--- src/rtl/ddr_phy_pkg.sv ---
// Shared constants and helpers for the DDR byte-lane PHY blocks.
package ddr_phy_pkg;

    // Serializer DQS words; bit 0 goes out first.
    localparam logic [7:0] DQS_BURST = 8'h55;
    localparam logic [7:0] DQS_LOW   = 8'h00;

    // Tristate patterns for the 8:1 serializer, one bit per tCK (bit k covers bits 2k..2k+1).
    // A 1 puts the pad in high-Z.
    localparam logic [3:0] TX_BURST = 4'b0000;
    localparam logic [3:0] TX_PRE   = 4'b0111;  // only the last tCK driven low
    localparam logic [3:0] TX_POST  = 4'b1110;  // only the first tCK driven low
    localparam logic [3:0] TX_GAP   = 4'b0110;  // postamble and preamble share one word
    localparam logic [3:0] TX_IDLE  = 4'b1111;

    localparam int unsigned LAT_MIN = 2;
    localparam int unsigned LAT_MAX = 15;

    typedef enum logic {
        StIdle,
        StIssue
    } sched_state_e;

    function automatic bit lat_ok(input int unsigned lat);
        return (lat >= LAT_MIN) && (lat <= LAT_MAX);
    endfunction

endpackage

--- src/rtl/ddr_dqs_encode.sv ---
// Maps the schedule taps around the output stage to one DQS serializer word.
module ddr_dqs_encode
    import ddr_phy_pkg::*;
(
    input  logic       now_i,
    input  logic       nxt_i,
    input  logic       prv_i,
    output logic [7:0] dqs_d_o,
    output logic [3:0] dqs_tx_o,
    output logic       dq_oe_o
);

    // Priority decode: burst, gap, preamble, postamble, idle.
    always_comb begin
        dqs_d_o  = DQS_LOW;
        dqs_tx_o = TX_IDLE;
        dq_oe_o  = 1'b0;
        if (now_i) begin
            dqs_d_o  = DQS_BURST;
            dqs_tx_o = TX_BURST;
            dq_oe_o  = 1'b1;
        end else if (nxt_i && prv_i) begin
            dqs_tx_o = TX_GAP;
        end else if (nxt_i) begin
            dqs_tx_o = TX_PRE;
        end else if (prv_i) begin
            dqs_tx_o = TX_POST;
        end
    end

endmodule

--- src/rtl/ddr_dqs_sched.sv ---
// Write-burst scheduler and DQS pattern generator for one DDR byte lane.
module ddr_dqs_sched
    import ddr_phy_pkg::*;
#(
    parameter int unsigned LAT = 4
) (
    input  logic       pclk,
    input  logic       rst,
    input  logic       en,
    input  logic       wr_valid,
    input  logic [3:0] wr_len,
    output logic       wr_ready,
    output logic [7:0] dqs_d,
    output logic [3:0] dqs_tx,
    output logic       dq_oe,
    output logic       dq_req,
    output logic       busy
);

    if (!lat_ok(LAT)) begin : g_lat_check
        $error("ddr_dqs_sched: LAT must be within 2..15");
    end

    sched_state_e st;
    logic [3:0]   cnt_q, cnt_d;
    logic [LAT:0] sched_q, sched_d;
    logic         accept, insert;
    logic         now, nxt, prv;
    logic [7:0]   enc_d;
    logic [3:0]   enc_tx;
    logic         enc_oe;
    logic [7:0]   dqs_d_q;
    logic [3:0]   dqs_tx_q;
    logic         dq_oe_q, dq_req_q;

    // Output stage sits at LAT-1 so the registered word lands LAT cycles after accept.
    assign now = sched_q[LAT-1];
    assign nxt = sched_q[LAT-2];
    assign prv = sched_q[LAT];

    // State register: remaining-beat counter, schedule pipe and registered lane outputs.
    always_ff @(posedge pclk) begin
        if (rst) begin
            cnt_q    <= '0;
            sched_q  <= '0;
            dqs_d_q  <= DQS_LOW;
            dqs_tx_q <= TX_IDLE;
            dq_oe_q  <= 1'b0;
            dq_req_q <= 1'b0;
        end else begin
            cnt_q    <= cnt_d;
            sched_q  <= sched_d;
            dqs_d_q  <= enc_d;
            dqs_tx_q <= enc_tx;
            dq_oe_q  <= enc_oe;
            dq_req_q <= nxt;
        end
    end

    // Next state: load the beat count on accept, otherwise drain one beat per cycle.
    always_comb begin
        cnt_d   = cnt_q;
        sched_d = {sched_q[LAT-1:0], insert};
        case (st)
            StIdle:  cnt_d = accept ? wr_len : '0;
            StIssue: cnt_d = cnt_q - 4'd1;
            default: cnt_d = '0;
        endcase
    end

    // Outputs: handshake, beat insertion and activity flag from registered state.
    always_comb begin
        st       = (cnt_q == '0) ? StIdle : StIssue;
        wr_ready = en && (st == StIdle) && !rst;
        accept   = wr_valid && wr_ready;
        insert   = accept || (st == StIssue);
        busy     = (cnt_q != '0) || (|sched_q);
    end

    ddr_dqs_encode u_encode (
        .now_i    (now),
        .nxt_i    (nxt),
        .prv_i    (prv),
        .dqs_d_o  (enc_d),
        .dqs_tx_o (enc_tx),
        .dq_oe_o  (enc_oe)
    );

    assign dqs_d  = dqs_d_q;
    assign dqs_tx = dqs_tx_q;
    assign dq_oe  = dq_oe_q;
    assign dq_req = dq_req_q;

endmodule

--- config.mk ---
export PLATFORM = ihp-sg13g2
export DESIGN_NAME = ddr_dqs_sched
export DESIGN_NICKNAME = d
export VERILOG_FILES = /design/src/rtl/ddr_phy_pkg.sv /design/src/rtl/ddr_dqs_encode.sv /design/src/rtl/ddr_dqs_sched.sv
export SDC_FILE = /design/constraint.sdc
export NUM_CORES = 1
export LEC_CHECK = 0
export BUFFER_PORTS_ARGS = -buffer_cell sg13g2_buf_2
export CAP_MARGIN = 25
export CORE_AREA = 24 24 87 90
export DETAILED_ROUTE_END_ITERATION = 6
export DIE_AREA = 0 0 111 114
export GPL_ROUTABILITY_DRIVEN = 1
export GPL_TIMING_DRIVEN = 0
export PLACE_DENSITY = 0.57
export SLEW_MARGIN = 40
export SYNTH_ARGS = -nofsm -noshare
export SYNTH_HDL_FRONTEND = slang
export SYNTH_SLANG_ARGS = --single-unit
--- constraint.sdc ---
create_clock -name pclk -period 0.9 [get_ports pclk]
set_input_delay 0.225 -clock pclk [delete_from_list [all_inputs] [get_ports pclk]]
set_output_delay 0.225 -clock pclk [all_outputs]
set_load 0.01 [all_outputs]
==> results.ini, run 1 <==
[sta]
slew_violations=0
worst_slack_ps=-86.7
rsz0062_at_grt=true
timing.fmax_ghz=1.01
drv_fanout=0
period_minus_slack_ps=987
tightest_slew_ps=166
setup_viol=2
relSlewSlack_pct=93.4
min_period_over_period_pct=110
finalHoldViolCount=0
skew_ps=0.918

[logic_synthesis]
syn_area_per_cell_um2=17.7
yosysWarnings=1
ys_ff_latch=12
netlist_area_um2=976
yosysSeqAreaShare_pct=60.2
syn_inst=55
ys_types=20

[route]
vias=447
wl_metal4_um=25
wl_metal2_mm=1.05
totalWireLength_mm=1.94
routedWlPerCell_um=19.6
dr.pass1.iters=4
via_per_inst=4.52
drt_iter0_drc=20
dr_wl_metal3_um=870
remaining_drc_errors=0
highest_layer=Metal4
antenna_left=0

[global_routing]
grt_overflow_total=0
grt_pass1_wl_mm=2.88
grt_pass1_vias=458
grt_max_degree=9
antenna_found_initial=0
grt_usage_pct=2.14

[run]
maxCapViolCount=0

[placed_design]
dp_hpwl_mm=1.52
place_inst=89
gp_congestion=0.535
portBuffers=19

[floorplanning]
core_um2=3800
die-area_um2=12700
fp.dieW_um=111
rows=16
initial_core_util_pct=25.7
fp.dieH_um=114
ios=24
tap_cells=0

[setup_path]
crit_type=primary input to output pin
worstSetupEndpointType=output pin
required_ps=670
cp_max_fo=8
arrival_ps=760
rr_endpoint=cnt_q[1]$_SDFF_PP0_
ff2ff_path_depth=6
setup.worst_path.start_class=primary input
rrSetupSlack_ps=10
rr_startpoint=cnt_q[0]$_SDFF_PP0_

[finish]
antenna_cells=0
fillerInstances=251
drive_above_1_share_pct=29.3
syn_to_final_growth_pct=38.3
stdcell_count=99
num-nets-final=109

[worst_hold_path]
hp-class=primary input to flop
hp-start=wr_len[1]
holdPathStages=3
hold-path-endpoint=cnt_q[1]$_SDFF_PP0_

[clock_network]
path_clk_slew_ps=60
cts_tree=done
cts-root-buf=buf_2
htreeDepth=1
cts.path.max_buffers=2
clkLatencyLatePin_ps=160
cts_made_buffers=3
cts.sinks=12
cts-hold-fix-buffers=0

[power]
power_mw=1.42
power.density_nw_per_um2=1050
vdd_ir_drop_max_mv=5.90
total_leakage_power_nw=159

[run_status]
status=complete, but fails checks
violations=negative setup slack

## cell families (layout without fill, tap and decap cells)
group / Yosys count / count (layout) / synth area share (%)
AND/OR/NAND/NOR: 22 / 22 / 22.3
flip-flops: 12 / 12 / 60.2
buffers and inverters: 11 / 41 / 7.99
AO/OA/AOI/OAI: 7 / 7 / 6.51
other: 2 / 16 / 1.49
XOR/XNOR: 1 / 1 / 1.49
## worst max-delay path, cell delays in order
cell,delay (ps)
buf_2,60
buf_1,80
buf_1,150
nor2b_1,70
and2_1,90
buf_2,80
## timing repair
action,CTS,global route
gates resized for setup,3,2
setup buffers,4,3
endpoints found under the setup margin,4,5
pin swaps,2,4
## metal layers
metal / global-route usage [%] / up-vias
Metal5: 0 / -
Metal4: 0 / 0
Metal3: 3.41 / 6
Metal2: 5.44 / 182
Metal1: - / 259
## where the power goes
group          internal (mW)  switching [mW]
clock network         0.0667           0.103
registers              0.821          0.0284
logic                  0.217           0.185
## per-stage QoR
stage / TNS, ps / utilization (%) / worst slack (ps) / hold slack [ps] / cell area [um2]
floorplan: 0 / - / 80.8 / 257 / 1080
global placement: -127 / 32.9 / -63.9 / 267 / 1250
detailed placement: -194 / 33.1 / -107 / 268 / 1260
CTS: -228 / 34.7 / -116 / 237 / 1320
global route: -424 / 35.5 / -179 / 234 / 1350
finish: -172 / 35.5 / -86.7 / 242 / 1350
## how the worst max path moves through the flow
stage,from,to
global placement,cnt_q[0]$_SDFF_PP0_,busy
finish,rst,wr_ready
global route,cnt_q[0]$_SDFF_PP0_,busy
floorplan,cnt_q[0]$_SDFF_PP0_,busy
detailed placement,rst,wr_ready
CTS,cnt_q[2]$_SDFF_PP0_,wr_ready
## layout make-up
class                   instances  area [um2]  share of cell area (%)
multi-input cells              30         303                    22.4
inverters                       1        5.44                   0.403
plain buffers                  10        72.6                    5.38
repair buffers                 27         232                    17.2
tie cells                      16         116                    8.60
flip-flops and latches         12         593                    44.0
clock buffers                   3        27.2                    2.02
## Yosys cell counts (all sizes together)
master  instances  share of area [%]
nand2           1               0.74
nor2            2                1.5
o21ai           2                1.9
nor3            2                1.9
nor4            1                2.2
and3            1                1.3
buf            10                7.4
nor2b           5                4.6
nand4           3                3.3
nand2b          3                2.8
tielo           1               0.74
tiehi           1               0.74
and2            1               0.93
or2             2                2.0
nand3           1               0.93
a21oi           5                4.6
xnor2           1                1.5
dfrbpq         12                 60
inv             1               0.56
## state kept, by name (all words and copies together) (netlist names)
signal   flops
cnt_q        4
sched_q      4
dqs_tx       3
dqs_d        1
## placed cells by master, fill, tap and decap left out, drive strengths merged
master | synthesis | layout
buf | 10 | 40
tiehi | 1 | 12
dfrbpq | 12 | 12
nor2b | 5 | 5
a21oi | 5 | 5
tielo | 1 | 4
nand2b | 3 | 3
nand4 | 3 | 3
nor2 | 2 | 2
o21ai | 2 | 2
nor3 | 2 | 2
or2 | 2 | 2
nor4 | 1 | 1
and2 | 1 | 1
nand3 | 1 | 1
inv | 1 | 1
xnor2 | 1 | 1
nand2 | 1 | 1
and3 | 1 | 1
No activity file was read; power rests on OpenSTA's default activity.
==> run 2, diff against run 1 <==
==> constraint.sdc (replaced) <==
create_clock -name pclk -period 0.95 [get_ports pclk]
set_input_delay 0.2375 -clock pclk [delete_from_list [all_inputs] [get_ports pclk]]
set_output_delay 0.2375 -clock pclk [all_outputs]
set_load 0.01 [all_outputs]
==> results.ini, run 2 (synthesis results as in run 1) <==
[setup_path]
rr_startpoint=cnt_q[0]$_SDFF_PP0_
cp_max_fo=3
slowest_stage=dfrbpq_2
rrSetupSlack_ps=70
max_stage_delay_ps=200
setup.worst_path.start_class=flop
crit_start=cnt_q[0]$_SDFF_PP0_
arrival_ps=760
required_ps=710
crit_chain=nor4_2 -> and2_1 -> buf_2
crit_type=flop to output pin
worstSetupEndpointType=output pin

[global_routing]
grt_overflow_total=0
grt_usage_pct=2.14
antenna_found_initial=0
grt_use_metal4_pct=0
grt_pass1_vias=458
grt_max_degree=9
grtUsagemetal3_pct=3.41
grtUsagemetal2_pct=5.44
grt_busiest_layer=Metal2
grt_pass1_wl_mm=2.88

[power]
power_frac_comb_pct=25.2
vdd_ir_drop_max_mv=4.77
power.net_switching_mw=0.278
p_int_mw=1.01
power.density_nw_per_um2=975
p_seq_share_pct=62.4
clkPwrFrac_pct=12.4
swShare_pct=21.5
total_leakage_power_nw=160
power_mw=1.29

[run_status]
status=complete, but fails checks
violations=negative setup slack

[sta]
worst_slack_ps=-44.2
period_minus_slack_ps=994
slew_violations=0
min_period_over_period_pct=105
drv_fanout=0
skew_ps=1.52
tightest_slew_ps=181
finalHoldViolCount=0
rsz0062_at_grt=true
timing.fmax_ghz=1.01
relSlewSlack_pct=92.8
setup_viol=2

[worst_hold_path]
hp-start=wr_len[1]
hp-class=primary input to flop

[clock_network]
path_clk_slew_ps=60
cts.path.max_buffers=2
cts_made_buffers=3
cts.sinks=12
cts-root-buf=buf_2
clkLatencyLatePin_ps=160
htreeDepth=1
cts_tree=done

[floorplanning]
tap_cells=0
die-area_um2=12700
ios=24
core_um2=3800
initial_core_util_pct=25.7
rows=16
fp.dieW_um=111
fp.dieH_um=114

[route]
totalWireLength_mm=1.84
via_per_inst=4.51
remaining_drc_errors=0
dr.pass1.iters=4
drt_iter0_drc=21
antenna_left=0
routedWlPerCell_um=19.2
vias=433

[finish]
stdcell_count=96
num-nets-final=106
final_cell_mix=23 x buf_2, 14 x buf_1, 12 x tiehi
syn_to_final_growth_pct=35.3
antenna_cells=0
final_common_cell=buf_2
drive_above_1_share_pct=29.2

[run]
maxCapViolCount=0

[placed_design]
place_inst=89
gp_congestion=0.535
portBuffers=19
dp_hpwl_mm=1.52

-- run 2: layout make-up --
cell class	instances	area, um2
plain buffers	10	72.6
clock buffers	3	27.2
inverters	1	5.44
flip-flops and latches	12	593
fillers	250	2480
repair buffers	24	210
tie cells	16	116
multi-input cells	30	296
-- run 2: stage by stage --
stage	setup TNS [ps]	utilization, %	setup slack (ps)	hold slack (ps)	instance area, um2
after global routing	-259	34.7	-143	245	1320
after global placement	-51.6	32.9	-26.4	267	1250
after detailed placement	-119	33.1	-82.1	268	1260
after CTS	-153	34.7	-78.4	250	1320
after floorplan	0	-	118	257	1080
final	-87.9	34.7	-44.2	253	1320
-- run 2: final timing paths --
kind,endpoint,depth (start not counted)
worst max-delay path,wr_ready,3
worst max register to register,cnt_q[0]$_SDFF_PP0_,4
worst min-delay path,cnt_q[1]$_SDFF_PP0_,3
worst min register to register,sched_q[2]$_SDFF_PP0_,1
-- run 2: worst max-delay path, delay by kind of cell, from the launching register on --
kind	cells	cell delay, ps
AND/OR/NAND/NOR	2	310
flip-flops	1	200
buffers and inverters	1	80
-- run 2: what timing repair did --
item,CTS,global route
pin swaps,2,1
setup buffers,4,0
gates resized for setup,3,1
endpoints found under the hold margin,0,0
hold buffers,0,0
endpoints found under the setup margin,2,3
-- run 2: power groups by stage --
stage                     sequential [mW]  combinational, mW  clock, mW
after CTS                           0.805              0.323      0.171
after global routing                0.809              0.367      0.188
final                               0.804              0.324      0.160
after detailed placement            0.828              0.278          0
after global placement              0.826              0.275          0
after floorplan                     0.820              0.194          0
-- run 2: routing by layer --
metal	vias up	wire (um)
Metal3	6	857
Metal4	0	30
Metal2	176	954
Metal1	251	-
Metal5	-	0
==> run 3, diff against run 2 <==
--- a/config.mk
+++ b/config.mk
@@ -13,6 +13,7 @@
 export GPL_ROUTABILITY_DRIVEN = 1
 export GPL_TIMING_DRIVEN = 0
 export PLACE_DENSITY = 0.57
+export RECOVER_POWER = 50
 export SLEW_MARGIN = 40
 export SYNTH_ARGS = -nofsm -noshare
 export SYNTH_HDL_FRONTEND = slang
==> constraint.sdc (replaced) <==
create_clock -name pclk -period 0.95 [get_ports pclk]
set_input_delay 0.2375 -clock pclk [delete_from_list [all_inputs] [get_ports pclk]]
set_output_delay 0.2375 -clock pclk [all_outputs]
set_load 0.1 [all_outputs]
==> results.ini, run 3 (synthesis results as in run 1) <==
[global_routing]
grt_use_metal4_pct=0
grt_usage_pct=2.18
grtUsagemetal3_pct=3.81
grt_pass1_wl_mm=2.96
grt_max_degree=9
grt_overflow_total=0
grt_pass1_vias=478
grt_busiest_layer=Metal2
antenna_found_initial=0
grtUsagemetal2_pct=5.05

[sta]
relSlewSlack_pct=91.3
slew_violations=0
drv_fanout=0
setup_tns_ps=-313
holdWs_ps=249
rsz0062_at_grt=true
setup_viol=2
tightest_slew_ps=219
period_minus_slack_ps=1110
worst_slack_ps=-164
finalHoldViolCount=0
timing.fmax_ghz=0.897
skew_ps=0.655
min_period_over_period_pct=117

[clock_network]
path_clk_slew_ps=70
cts-root-buf=buf_2
cts.sinks=12
cts-hold-fix-buffers=0
cts_tree=done
htreeDepth=1
clkLatencyLatePin_ps=170
cts_made_buffers=3
cts.path.max_buffers=2

[finish]
drive_above_1_share_pct=35.4
syn_to_final_growth_pct=45.7
fillerInstances=256
final_common_cell=buf_2
antenna_cells=0
design_area_um2=1420
num-nets-final=108
fin_util_pct=37.4
stdcell_count=99
final_cell_mix=21 x buf_2, 14 x buf_1, 12 x tiehi

[setup_path]
cp.buffers_inverters=2
setup.worst_path.start_class=flop
cp_max_fo=3
crit_type=flop to output pin
max_stage_delay_ps=200
arrival_ps=880
cpLargestDelayFamily=simple AND/OR/NAND/NOR gates
required_ps=710
crit_chain=nor4_2 -> buf_1 -> and2_2 -> buf_16
worstSetupEndpointType=output pin
slowest_stage=dfrbpq_2

[placed_design]
place_ws_ps=-223
place_area_um2=1280
portBuffers=19
dp_hpwl_mm=1.58
place_inst=89
gp_congestion=0.538

[route]
vias=448
dr.pass1.iters=2
antenna_left=0
totalWireLength_mm=1.98
routedWlPerCell_um=20.0
drt_iter0_drc=14
via_per_inst=4.53
remaining_drc_errors=0

[power]
swShare_pct=31.3
p_int_mw=1.11
total_leakage_power_nw=155
clkPwrFrac_pct=10.9
power.density_nw_per_um2=1140
power_mw=1.62
power.net_switching_mw=0.507
vdd_ir_drop_max_mv=4.11
p_seq_share_pct=50.6
power_frac_comb_pct=38.6

[worst_hold_path]
hp-class=primary input to flop

[run_status]
violations=negative setup slack
status=complete, but fails checks

[floorplanning]
core_um2=3800
fp.dieH_um=114
die-area_um2=12700
ios=24
fp.dieW_um=111
initial_core_util_pct=25.7
rows=16
tap_cells=0

[run]
maxCapViolCount=0

==> run 3: path summary, 6_finish.rpt <==
path | startpoint | endpoint | slack, ps | depth (start not counted)
setup / recovery | cnt_q[3]$_SDFF_PP0_ | wr_ready | -160 | 4
hold / removal | rst | dqs_tx[2]$_SDFF_PP1_ | 250 | 2
setup reg to reg | cnt_q[3]$_SDFF_PP0_ | cnt_q[1]$_SDFF_PP0_ | 10 | 5
hold reg to reg | sched_q[0]$_SDFF_PP0_ | sched_q[1]$_SDFF_PP0_ | 290 | 1
==> run 3: cell type report <==
type	count	area, um2	area share (%)
flip-flops and latches	12	599	42.1
multi-input cells	30	298	20.9
repair buffers	26	288	20.3
inverters	1	5.44	0.383
clock buffers	4	34.5	2.42
tie cells	16	116	8.16
plain buffers	10	81.6	5.74
==> run 3: per-layer routing <==
metal | vias to the layer above | wire (um)
Metal1 | 255 | -
Metal2 | 193 | 1030
Metal3 | 0 | 943
Metal4 | 0 | 0
Metal5 | - | 0
==> run 3: power groups by stage <==
stage / sequential, mW / clock, mW / combinational (mW)
floorplan: 0.856 / 0 / 0.364
global placement: 0.832 / 0 / 0.480
detailed placement: 0.834 / 0 / 0.482
CTS: 0.818 / 0.189 / 0.616
global route: 0.823 / 0.200 / 0.668
finish: 0.819 / 0.176 / 0.624
==> run 3: what timing repair did <==
item                       in CTS  in global routing
pin swaps                       3                  2
setup buffers                   5                  1
gates resized for setup         7                  3
setup endpoints to repair       2                  7
